**config.mk**
```make
export PLATFORM = ihp-sg13g2
export DESIGN_NAME = icache_flat
export DESIGN_NICKNAME = d
export VERILOG_FILES = /design/src/rtl/icache_if.sv /design/src/rtl/icache.sv /design/src/flat_wrapper.sv
export SDC_FILE = /design/constraint.sdc
export NUM_CORES = 1
export LEC_CHECK = 0
export BUFFER_PORTS_ARGS = -buffer_cell sg13g2_buf_1
export CAP_MARGIN = 30
export CORE_MARGIN = 22
export CORE_UTILIZATION = 40
export DETAILED_ROUTE_END_ITERATION = 12
export GPL_TIMING_DRIVEN = 0
export PLACE_DENSITY_LB_ADDON = 0.3
export SLEW_MARGIN = 0
export SYNTH_ARGS = -nofsm -noshare
export SYNTH_HDL_FRONTEND = slang
export SYNTH_SLANG_ARGS = --single-unit
```
**constraint.sdc**
```tcl
create_clock -name CLK -period 2.2 [get_ports CLK]
set_input_delay 0.33 -clock CLK [delete_from_list [all_inputs] [get_ports CLK]]
set_output_delay 0.33 -clock CLK [all_outputs]
set_load 0.01 [all_outputs]
```
**src/rtl/icache_if.sv**
```systemverilog
// rtl/icache_if.sv - fetch-side and memory-side signal bundle for the instruction cache
interface icache_if;
  logic        imemREN;
  logic [31:0] imemaddr;
  logic        ihit;
  logic [31:0] imemload;
  logic        iREN;
  logic [31:0] iaddr;
  logic        iwait;
  logic [31:0] iload;

  // master: datapath fetch port plus memory controller model
  modport master (
    output imemREN, imemaddr, iwait, iload,
    input  ihit, imemload, iREN, iaddr
  );

  modport slave (
    input  imemREN, imemaddr, iwait, iload,
    output ihit, imemload, iREN, iaddr
  );
endinterface

```
**src/rtl/icache.sv**
```systemverilog
// rtl/icache.sv - two-way set-associative read-only instruction cache with LRU replacement
module icache #(
  parameter int INDEX_W = 3
) (
  input  logic     CLK,
  input  logic     nRST,
  icache_if.slave  bus
);
  localparam int SETS  = 1 << INDEX_W;
  localparam int TAG_W = 30 - INDEX_W;

  localparam logic [0:0] IDLE = 1'b0;
  localparam logic [0:0] FILL = 1'b1;

  logic [0:0]       state;
  logic [31:0]      miss_addr;

  logic             valid0 [SETS];
  logic             valid1 [SETS];
  logic [TAG_W-1:0] tag0   [SETS];
  logic [TAG_W-1:0] tag1   [SETS];
  logic [31:0]      data0  [SETS];
  logic [31:0]      data1  [SETS];
  logic             lru    [SETS];

  logic [TAG_W-1:0]   cur_tag;
  logic [INDEX_W-1:0] cur_idx;
  logic [TAG_W-1:0]   miss_tag;
  logic [INDEX_W-1:0] miss_idx;
  logic               hit0;
  logic               hit1;
  logic               lookup_hit;
  logic               victim;

  assign cur_tag  = bus.imemaddr[31:2+INDEX_W];
  assign cur_idx  = bus.imemaddr[1+INDEX_W:2];
  assign miss_tag = miss_addr[31:2+INDEX_W];
  assign miss_idx = miss_addr[1+INDEX_W:2];

  assign hit0       = valid0[cur_idx] && (tag0[cur_idx] == cur_tag);
  assign hit1       = valid1[cur_idx] && (tag1[cur_idx] == cur_tag);
  assign lookup_hit = (state == IDLE) && bus.imemREN && (hit0 || hit1);

  // Empty frames are consumed before LRU is consulted, way0 first.
  assign victim = !valid0[miss_idx] ? 1'b0 :
                  !valid1[miss_idx] ? 1'b1 : lru[miss_idx];

  assign bus.ihit     = lookup_hit;
  assign bus.imemload = !lookup_hit ? 32'h0 : (hit0 ? data0[cur_idx] : data1[cur_idx]);
  assign bus.iREN     = (state == FILL);
  assign bus.iaddr    = miss_addr;

  always_ff @(posedge CLK or negedge nRST) begin
    if (!nRST) begin
      state     <= IDLE;
      miss_addr <= 32'h0;
      for (int i = 0; i < SETS; i++) begin
        valid0[i] <= 1'b0;
        valid1[i] <= 1'b0;
        tag0[i]   <= '0;
        tag1[i]   <= '0;
        data0[i]  <= 32'h0;
        data1[i]  <= 32'h0;
        lru[i]    <= 1'b0;
      end
    end else begin
      case (state)
        IDLE: begin
          if (bus.imemREN) begin
            if (hit0 || hit1) begin
              lru[cur_idx] <= hit0;
            end else begin
              miss_addr <= {bus.imemaddr[31:2], 2'b00};
              state     <= FILL;
            end
          end
        end
        FILL: begin
          if (!bus.iwait) begin
            if (victim) begin
              valid1[miss_idx] <= 1'b1;
              tag1[miss_idx]   <= miss_tag;
              data1[miss_idx]  <= bus.iload;
            end else begin
              valid0[miss_idx] <= 1'b1;
              tag0[miss_idx]   <= miss_tag;
              data0[miss_idx]  <= bus.iload;
            end
            lru[miss_idx] <= ~victim;
            state         <= IDLE;
          end
        end
        default: state <= IDLE;
      endcase
    end
  end
endmodule

```
**src/flat_wrapper.sv**
```systemverilog
// flat-port wrapper written by rule: the top's interface ports become plain ports
module icache_flat 
#(
  parameter int INDEX_W = 3
)
  (CLK, nRST, bus_imemREN, bus_imemaddr, bus_iwait, bus_iload, bus_ihit, bus_imemload, bus_iREN, bus_iaddr);
  icache_if bus_i ();
  input  logic CLK;
  input  logic nRST;
  input wire logic [$bits(bus_i.imemREN)-1:0] bus_imemREN;
  input wire logic [$bits(bus_i.imemaddr)-1:0] bus_imemaddr;
  input wire logic [$bits(bus_i.iwait)-1:0] bus_iwait;
  input wire logic [$bits(bus_i.iload)-1:0] bus_iload;
  output wire logic [$bits(bus_i.ihit)-1:0] bus_ihit;
  output wire logic [$bits(bus_i.imemload)-1:0] bus_imemload;
  output wire logic [$bits(bus_i.iREN)-1:0] bus_iREN;
  output wire logic [$bits(bus_i.iaddr)-1:0] bus_iaddr;
  assign bus_i.imemREN = bus_imemREN;
  assign bus_i.imemaddr = bus_imemaddr;
  assign bus_i.iwait = bus_iwait;
  assign bus_i.iload = bus_iload;
  assign bus_ihit = bus_i.ihit;
  assign bus_imemload = bus_i.imemload;
  assign bus_iREN = bus_i.iREN;
  assign bus_iaddr = bus_i.iaddr;
  icache #(.INDEX_W(INDEX_W)) u_core (.CLK(CLK), .nRST(nRST), .bus(bus_i));
endmodule
```
==> qor.yml, run 1 <==
outcome:
  outcome: "complete, but fails checks"
  violations: "max-fanout violations, negative setup slack"
global_route:
  grt_overflow_total: 0
  grt_max_degree: 17
  grt_pass1_vias: 34500
  antenna_found_initial: 4
  grt_pass1_wl_um: 343000
  grt.total_usage_pct: 12.6
run:
  cap_violations: 0
detailed_routing:
  antenna_left: 0
  route.metal3.wl_um: 122000
  dr_total_vias: 34000
  wirelength_metal2_um: 116000
  routed-wl-metal4_um: 16700
  drt_wl_total_um: 257000
  dr.max_layer_used: "Metal5"
  drt_iter0_drc: 3213
  drc: 0
  wl_per_cell_um: 60.2
  via_per_inst: 7.97
  dr.pass1.iters: 5
sta:
  layout_min_cycle_time_ps: 3300
  fmax_mhz: 303
  tightest_slew_ps: 553
  setup_ws_ps: -1100
  relSlewSlack_pct: 78.0
  drv_slew: 0
  rsz0062_at_grt: "yes"
  setup_viol: 521
  hold_viol_final: 0
  fin_crit_sh_pct: 150
  drv_fanout: 1
  tns_ps: -108450
  worst_clock_skew_ps: 13.2
  hold_slack_ps: 167
final_layout:
  mostFrequentLayoutCells: "1141 x mux2_1, 996 x dfrbpq_1, 666 x buf_1, 245 x buf_16, 232 x a22oi_1"
  drive_above_1_share_pct: 14.5
  register_area_um2: 48900
  nFillCells: 11100
  area_delta_synth_final_pct: 19.7
  layout_commonest_cell: "mux2_1"
  nets: 4329
  antenna_cells: 0
  finalCoreUtilization_pct: 48.2
  final_cell_area_um2: 102000
  multi_input_area_um2: 31900
clock_tree:
  clk_pin_slew_worst_paths_ps: 20
  htree_levels: 5
  cts_tree: "built"
  clkLatencyLatePin_ps: 410
  clock_sinks: 999
  cts-root-buf: "buf_16"
  cts_buffers: 174
  cts_buffer_depth: 4
setup_path:
  cp-end-kind: "output pin"
  crit_required_ps: 1870
  worst-endpoint-arrival_ps: 2970
  critical_path_class: "primary input to output pin"
  crit_fanout: 8
  startpoint_type: "primary input"
  ff2ff_path_depth: 26
floorplan:
  die_area_um2: 255000
  n_tap_cell: 0
  die_w_um: 505
  fp.dieH_um: 505
  core_area_um2: 211000
  io_pins: 134
  rows: 121
  start_util_pct: 40.3
synthesis:
  synth_area_um2: 84900
  ys_seq_elements: 999
  ys_warn_count: 1
  seq_area_frac_synth_pct: 57.7
  syn_avg_cell_area_um2: 24.7
  synth_cell_type_count: 40
  synthCells: 3433
power_and_ir_drop:
  ir_worst_vdd_uv: 9720
  power_density_nw_per_um2: 668
  power.leakage_nw: 7730
placed_design:
  dpl_cell_area_um2: 89000
  io_buffers: 84
  gp_congestion: 0.492
  dp_hpwl_um: 190000
min_path:
  holdPathStages: 2
  hold_class: "primary input to register"
-- worst paths after layout --
path | end | start | slack, ps
max | bus_imemload[24] | bus_imemaddr[4] | -1100
min | u_core.bus.iaddr[7] | bus_imemaddr[7] | 170
max reg2reg | u_core.bus.iaddr[9] | u_core.tag1[26] | -670
min reg2reg | u_core.valid0[6] | u_core.valid0[6] | 290
max in group asynchronous | u_core.tag1[102] | nRST | 280
min in group asynchronous | u_core.data0[192] | nRST | 730
-- repair_timing --
action	4_1_cts	5_1_grt
resized for setup	397	122
hold buffers	0	0
setup endpoints to repair	1032	960
setup buffers	71	62
pin swaps	59	40
-- through the flow --
stage          power [W]  setup WS (ps)  std cells
2_1_floorplan     0.0457           -122       3434
3_3_place_gp      0.0509         -22710       3518
3_5_place_dp      0.0493          -3620       3971
4_1_cts           0.0672          -1110       4216
5_1_grt           0.0696          -1160       4263
6_report          0.0679          -1100       4263
-- kinds of logic (layout without fill, tap and decap cells) --
logic type	count (synthesis)	in the layout	share of synthesized area, %
other cells	1	2	0.00855
compound gates	371	371	4.80
xor+xnor	48	48	0.821
buf+inv	418	1247	4.95
mux	1212	1212	27.5
simple gates	384	384	4.25
flops	999	999	57.7
-- cell type report --
class,count,area share [%]
multi-input combinational,2015,31.4
sequential,999,48.2
clock inverter,1,0.00536
tie,2,0.0143
clock buffer,177,7.90
buffer,388,4.87
inverter,21,0.127
timing repair buffer,660,7.46
-- power breakdown --
| part | switching (W) | total (W) | internal [W] |
|---|---|---|---|
| clock network | 0.00593 | 0.0177 | 0.0117 |
| logic | 0.00461 | 0.0114 | 0.00681 |
| registers | 0.00288 | 0.0388 | 0.0360 |
-- state kept, by name (all words and copies together), names as in the netlist --
register / flops
u_core.tag0: 216
u_core.data1: 256
u_core.valid0: 8
u_core.tag1: 216
u_core.lru: 8
u_core.bus.iaddr: 30
u_core.bus.iREN: 1
u_core.data0: 256
u_core.valid1: 8
-- Yosys cell counts, drive strengths merged --
library cell	n	area [um2]
buf	397	4080
mux4	68	2590
o21ai	46	417
mux2	1144	20800
nand2	42	312
nand3b	12	152
or4	5	72.6
nand4	55	599
and3	5	63.5
xnor2	42	610
and4	5	72.6
or3	5	63.5
a221oi	48	697
nor2b	32	301
a22oi	232	2520
a21o	7	88.9
nor2	56	414
nand2b	41	377
tielo	1	7.26
nor4	14	163
inv	21	120
nand3	30	272
and2	44	399
dfrbpq	999	48900
a21oi	38	350
xor2	6	87.1
or2	16	145
nor3	22	200
-- critical path: stages --
cell and delay (ps):
buf_16 60, buf_16 70, buf_16 80, buf_16 70
buf_8 80, mux2_1 160, mux4_1 190, xnor2_1 370
nand2_2 180, nor3_2 120, nand4_1 240, buf_2 180
buf_8 100, nor2_2 60, buf_8 100, buf_16 80
buf_16 80, mux2_1 180, and2_2 140, buf_8 90
-- routing by layer --
metal   GRT usage [%]  vias up
Metal1              -    15100
Metal2           27.9    17200
Metal3           21.8     1579
Metal4           1.03       80
Metal5          0.206        -
Power figures use the tool's default switching activity.
==> run 2: changes to the inputs <==
--- a/config.mk
+++ b/config.mk
@@ -7,6 +7,7 @@
 export LEC_CHECK = 0
 export BUFFER_PORTS_ARGS = -buffer_cell sg13g2_buf_1
 export CAP_MARGIN = 30
+export CORE_ASPECT_RATIO = 0.9
 export CORE_MARGIN = 22
 export CORE_UTILIZATION = 40
 export DETAILED_ROUTE_END_ITERATION = 12
==> constraint.sdc (replaced) <==
create_clock -name CLK -period 2.2 [get_ports CLK]
set_input_delay 0.33 -clock CLK [delete_from_list [all_inputs] [get_ports CLK]]
set_output_delay 0.33 -clock CLK [all_outputs]
set_load 0.02 [all_outputs]
==> run 2 against run 1 <==
The run still ends with max-fanout violations, negative setup slack unresolved; die area barely moved; final cell count about the same; sequential cell count stayed put; maximum frequency up 1.7%; non-clock buffer count shrank 8; clock skew down 0.93 ps; sequential share of layout area is 0.45 points lower; core utilization grew 0.35 points; critical path type unchanged.
==> qor.yml, run 2 (same netlist as run 1, synthesis figures left out) <==
detailed_routing:
  dr_total_vias: 33600
  wl_per_cell_um: 60.7
  drt_iter0_drc: 2766
  antenna_left: 0
  drt_wl_total_um: 259000
  via_per_inst: 7.89
  drc: 0
  dr.pass1.iters: 5
clock_tree:
  cts_tree: "built"
  clkLatencyLatePin_ps: 410
  clk_pin_slew_worst_paths_ps: 20
  htree_levels: 5
  clock_sinks: 999
  cts_buffers: 174
  cts_buffer_depth: 4
  cts-root-buf: "buf_16"
sta:
  tns_ps: -46040
  tightest_slew_ps: 590
  rsz0062_at_grt: "yes"
  setup_viol: 78
  fmax_mhz: 309
  relSlewSlack_pct: 76.5
  drv_slew: 0
  layout_min_cycle_time_ps: 3240
  drv_fanout: 1
  worst_clock_skew_ps: 12.3
  setup_ws_ps: -1040
  fin_crit_sh_pct: 147
  hold_viol_final: 0
global_route:
  grt_pass1_wl_um: 345000
  grt_pass1_vias: 34300
  grt_overflow_total: 0
  grt.total_usage_pct: 12.8
  grt_max_degree: 17
  antenna_found_initial: 3
min_path:
  hold_class: "primary input to register"
setup_path:
  r2r_start: "u_core.tag0[103]"
  critPathMaxStageDelay_ps: 240
  ff2ff_path_depth: 15
  crit_required_ps: 1870
  critPathMostFrequentCell: "buf_16"
  endpoint: "bus_imemload[3]"
  critical_path_class: "primary input to output pin"
  cp_slowest_cell: "mux4_1"
  cp_cell_sequence: "buf_16 -> buf_16 -> buf_16 -> buf_16 -> buf_16 -> buf_1 -> mux4_1 -> mux2_2 -> xnor2_1 -> nand4_1 -> nor3_1 -> and4_1 -> buf_8 -> a22oi_1 -> nand2b_2 -> buf_8 -> inv_8 -> buf_16 -> buf_1 -> buf_8 -> and2_2 -> buf_8"
  crit_fanout: 7
  r2r_end: "u_core.bus.iaddr[9]"
  cp-end-kind: "output pin"
  startpoint_type: "primary input"
  cp-startpoint: "bus_imemaddr[4]"
  r2r_slack_ps: -110
  worst-endpoint-arrival_ps: 2910
run:
  cap_violations: 0
floorplan:
  fp.dieH_um: 481
  core_area_um2: 211000
  n_tap_cell: 0
  io_pins: 134
  rows: 115
  start_util_pct: 40.2
  die_area_um2: 255000
  die_w_um: 530
final_layout:
  reg.largest.list: "u_core.data0: 256 flops, u_core.data1: 256 flops"
  nets: 4321
  finalCoreUtilization_pct: 48.6
  drive_above_1_share_pct: 16.6
  mostFrequentLayoutCells: "1138 x mux2_1, 999 x dfrbpq_1, 583 x buf_1, 238 x buf_16, 232 x a22oi_1"
  layout_commonest_cell: "mux2_1"
  area_delta_synth_final_pct: 20.8
placed_design:
  dp_hpwl_um: 192000
  gp_congestion: 0.485
  io_buffers: 84
power_and_ir_drop:
  power.leakage_nw: 7730
  ir_worst_vdd_uv: 12100
  power_density_nw_per_um2: 663
outcome:
  outcome: "complete, but fails checks"
  violations: "max-fanout violations, negative setup slack"
[run 2: cell count changes in the layout (fill, tap and decap cells not counted), moves of 6 or more]
cell       change
buf_16         -7
buf_2         -26
buf_8         +51
and2_1        -11
antennanp      +6
buf_4         +57
and2_2        +11
buf_1         -83
[run 2: metal layers]
| metal | GRT usage, % | vias to the layer above | routed length (um) |
|---|---|---|---|
| Metal3 | 22.9 | 1507 | 127000 |
| Metal1 | - | 15100 | - |
| Metal5 | 0.181 | - | 1490 |
| Metal4 | 1.15 | 100 | 15600 |
| Metal2 | 27.4 | 16900 | 114000 |
[run 2: critical path: cells and delay by family]
family | cells | cell delay [ps]
AOI/OAI and AO/OA | 1 | 140
xor gates and xnor gates | 1 | 200
buffers and inverters | 13 | 1010
muxes | 2 | 430
and+or+nand+nor | 5 | 760
[run 2: final cells by class]
cell class | instances | area (um2)
clock inverter | 1 | 5.44
tie | 2 | 14.5
inverter | 21 | 129
multi-input combinational | 2015 | 32000
timing repair buffer | 654 | 8630
buffer | 386 | 4770
sequential | 999 | 48900
clock buffer | 177 | 8030
antenna | 6 | 32.7
fill | 11100 | 108000
[run 2: metrics by stage]
step	setup WS (ps)	instances	cell area, um2	hold slack (ps)	power [W]
global route	-1140	4257	103000	80.3	0.0697
CTS	-1000	4223	100000	80.0	0.0672
global placement	-22530	3518	85800	288	0.0510
floorplan	-132	3434	85200	272	0.0457
finish	-1040	4261	103000	190	0.0679
detailed placement	-3210	3968	89100	289	0.0494
[run 2: timing repair]
item,CTS,global route
pin swaps,50,45
gates resized for setup,409,280
setup buffers,79,50
hold buffers,0,0
endpoints found under the setup margin,983,905
[run 2: how the worst min path moves through the flow]
stage,startpoint,end,slack (ps),depth (start not counted)
4_1_cts,bus_iload[17],u_core.data0[241],80,2
5_1_grt,bus_iload[21],u_core.data0[245],80,2
2_1_floorplan,u_core.valid0[6],u_core.valid0[6],270,1
6_report,bus_iload[6],u_core.data0[230],190,2
3_5_place_dp,u_core.valid1[7],u_core.valid1[7],290,1
3_3_place_gp,u_core.valid0[6],u_core.valid0[6],290,1
[run 2: power breakdown]
part	internal, W	total [W]	switching [W]
Sequential	0.0360	0.0388	0.00288
Combinational	0.00680	0.0115	0.00469
Clock	0.0117	0.0176	0.00588
Total	0.0545	0.0679	0.0135
==> run 3: changes to the inputs <==
--- a/config.mk
+++ b/config.mk
@@ -5,6 +5,7 @@
 export SDC_FILE = /design/constraint.sdc
 export NUM_CORES = 1
 export LEC_CHECK = 0
+export ABC_AREA = 1
 export BUFFER_PORTS_ARGS = -buffer_cell sg13g2_buf_1
 export CAP_MARGIN = 30
 export CORE_ASPECT_RATIO = 0.9
@@ -13,7 +14,6 @@
 export DETAILED_ROUTE_END_ITERATION = 12
 export GPL_TIMING_DRIVEN = 0
 export PLACE_DENSITY_LB_ADDON = 0.3
-export SLEW_MARGIN = 0
 export SYNTH_ARGS = -nofsm -noshare
 export SYNTH_HDL_FRONTEND = slang
 export SYNTH_SLANG_ARGS = --single-unit
==> run 3 against run 2 <==
Clock power about the same; highest routed layer unchanged; largest power group unchanged; non-clock buffer count up 251; the flow still finishes with violations (max-fanout violations, negative setup slack); largest cell class unchanged; sequential cell count unchanged.
==> qor.yml, run 3 <==
clock_tree:
  clk_pin_slew_worst_paths_ps: 20
  cts_buffer_depth: 4
  htree_levels: 5
  clock_sinks: 999
  cts_tree: "built"
  cts_hold_buf: 0
  cts_buffers: 174
  cts-root-buf: "buf_16"
  clkLatencyLatePin_ps: 420
floorplan:
  die_w_um: 532
  die_area_um2: 257000
  core_area_um2: 214000
  start_util_pct: 40.1
  fp.dieH_um: 483
  n_tap_cell: 0
  rows: 116
  io_pins: 134
global_route:
  grt_overflow_total: 0
  grt_pass1_vias: 43100
  grt_pass1_wl_um: 402000
  grt.total_usage_pct: 14.4
  grt_max_degree: 17
  antenna_found_initial: 2
min_path:
  holdCritStartpoint: "bus_imemaddr[3]"
  hold_class: "primary input to register"
final_layout:
  nets: 6284
  mostFrequentLayoutCells: "1714 x nand2_1, 996 x dfrbpq_1, 989 x o21ai_1, 661 x buf_1, 281 x buf_16"
  reg.largest.list: "u_core.data0: 256 flops, u_core.data1: 256 flops"
  layout_commonest_cell: "nand2_1"
  final_cell_area_um2: 107000
  area_delta_synth_final_pct: 24.4
  multi_input_area_um2: 30800
  nFillCells: 11800
  drive_above_1_share_pct: 17.2
  register_area_um2: 48900
  antenna_cells: 0
power_and_ir_drop:
  seq_power_share_pct: 57.6
  clkPwrFrac_pct: 27.8
  pwr-share-comb_pct: 14.6
  ir_worst_vdd_uv: 20700
  power.leakage_nw: 7580
  switching_power_w: 0.0141
  power_density_nw_per_um2: 597
  swShare_pct: 22.2
  intPower_w: 0.0496
sta:
  fin_crit_sh_pct: 134
  drv_slew: 0
  setup_ws_ps: -738
  worst_clock_skew_ps: 15.0
  drv_fanout: 1
  setup_viol: 760
  tightest_slew_ps: 551
  relSlewSlack_pct: 78.0
  rsz0062_at_grt: "yes"
  layout_min_cycle_time_ps: 2940
  fmax_mhz: 340
  hold_viol_final: 0
synthesis:
  synth_cell_type_count: 32
  synthTopCellsByCount: "1759 x nand2_1, 999 x dfrbpq_1, 989 x o21ai_1"
  yosys.area.top_type: "dfrbpq_1"
  synthTopCellsByArea: "dfrbpq_1 57%, nand2_1 15%, o21ai_1 10%"
  synth_top_flop_cell: "dfrbpq_1"
  seq_area_frac_synth_pct: 57.0
  syn_avg_cell_area_um2: 16.5
  yosys.cell_count.top_type: "nand2_1"
  ys_warn_count: 1
  ys_seq_elements: 999
  synth_area_um2: 85800
  synthCells: 5196
  yosys.area.top_type_share_pct: 57.0
setup_path:
  cp-end-kind: "output pin"
  critical_path_class: "primary input to output pin"
  cp-startpoint: "bus_imemaddr[2]"
  r2r_start: "u_core.bus.iaddr[3]"
  startpoint_type: "primary input"
  crit_required_ps: 1870
  worst-endpoint-arrival_ps: 2610
  crit_fanout: 8
placed_design:
  io_buffers: 121
  dpl_cell_area_um2: 90900
  gp_congestion: 0.505
  dp_hpwl_um: 226000
  dp_slack_ps: -2320
outcome:
  outcome: "complete, but fails checks"
  violations: "max-fanout violations, negative setup slack"
detailed_routing:
  drc: 0
  wl_per_cell_um: 48.2
  drt_iter0_drc: 4675
  route.metal3.wl_um: 138000
  wirelength_metal2_um: 126000
  antenna_left: 0
  dr.pass1.iters: 5
  routed-wl-metal4_um: 31100
  dr_total_vias: 45900
  via_per_inst: 7.39
  drt_wl_total_um: 299000
run:
  cap_violations: 0
run 3: cell families after synthesis:
| logic type | after synthesis | synth area share [%] |
|---|---|---|
| compound gates | 1315 | 14.5 |
| xor+xnor | 9 | 0.152 |
| buf+inv | 584 | 7.68 |
| simple gates | 2288 | 20.7 |
| flops | 999 | 57.0 |
| other cells | 1 | 0.00846 |
run 3: power by group through the flow:
stage / clock (W) / sequential, W / combinational [W]
2_1_floorplan: 0 / 0.0361 / 0.00522
3_3_place_gp: 0 / 0.0387 / 0.00735
3_5_place_dp: 0 / 0.0367 / 0.00807
4_1_cts: 0.0175 / 0.0365 / 0.00842
5_1_grt: 0.0182 / 0.0370 / 0.0101
6_report: 0.0177 / 0.0367 / 0.00927
run 3: layout make-up:
class                   count  area share [%]
flip-flops and latches    999            45.8
plain buffers             443            6.90
multi-input cells        3612            28.9
clock inverters             1         0.00510
repair buffers            848            10.1
inverters                 136           0.744
tie cells                   2          0.0136
clock buffers             177            7.52
run 3: critical path, stage by stage:
cell	delay, ps
buf_16	60
inv_8	30
buf_8	80
buf_4	120
buf_8	110
buf_8	100
nand3_1	50
nand2_1	80
nor2_1	110
nand2_2	90
xnor2_1	90
buf_2	120
nor2b_2	100
nand3b_1	100
nor2_2	70
nand2_2	60
nor2_2	90
buf_8	100
o21ai_1	100
buf_8	150
buf_4	100
buf_16	80
buf_16	80
a21oi_2	90
buf_8	100
run 3: path summary, 6_finish.rpt:
kind | to | slack, ps | depth (start not counted)
max | bus_imemload[27] | -740 | 25
min | u_core.bus.iaddr[3] | 100 | 3
max reg2reg | u_core.tag1[118] | -320 | 20
min reg2reg | u_core.data0[245] | 290 | 2
max in group asynchronous | u_core.tag1[98] | 0 | 8
min in group asynchronous | u_core.lru[5] | 660 | 3
run 3: per-layer routing:
metal | up-vias | track usage (%) | share of wire (%)
Metal5 | - | 0.482 | 1.5
Metal1 | 20200 | - | -
Metal2 | 22600 | 31.5 | 42
Metal3 | 3020 | 24.5 | 46
Metal4 | 193 | 1.63 | 10
run 3: stage by stage:
step / TNS, ps / power, W / std cells / hold WS [ps] / utilization (%)
6_report: -117640 / 0.0637 / 6218 / 99.6 / 49.9
5_1_grt: -200550 / 0.0653 / 6218 / 28.0 / 49.9
4_1_cts: -181520 / 0.0625 / 6117 / 1.80 / 47.8
3_5_place_dp: -632280 / 0.0447 / 5894 / 281 / 42.5
3_3_place_gp: - / 0.0461 / 5318 / 277 / 40.5
2_1_floorplan: 0 / 0.0413 / 5197 / 265 / -
run 3: repair_timing:
item | in CTS | in global routing
endpoints found under the setup margin | 985 | 1020
pin swaps | 51 | 48
setup buffers | 47 | 106
resized for setup | 505 | 454
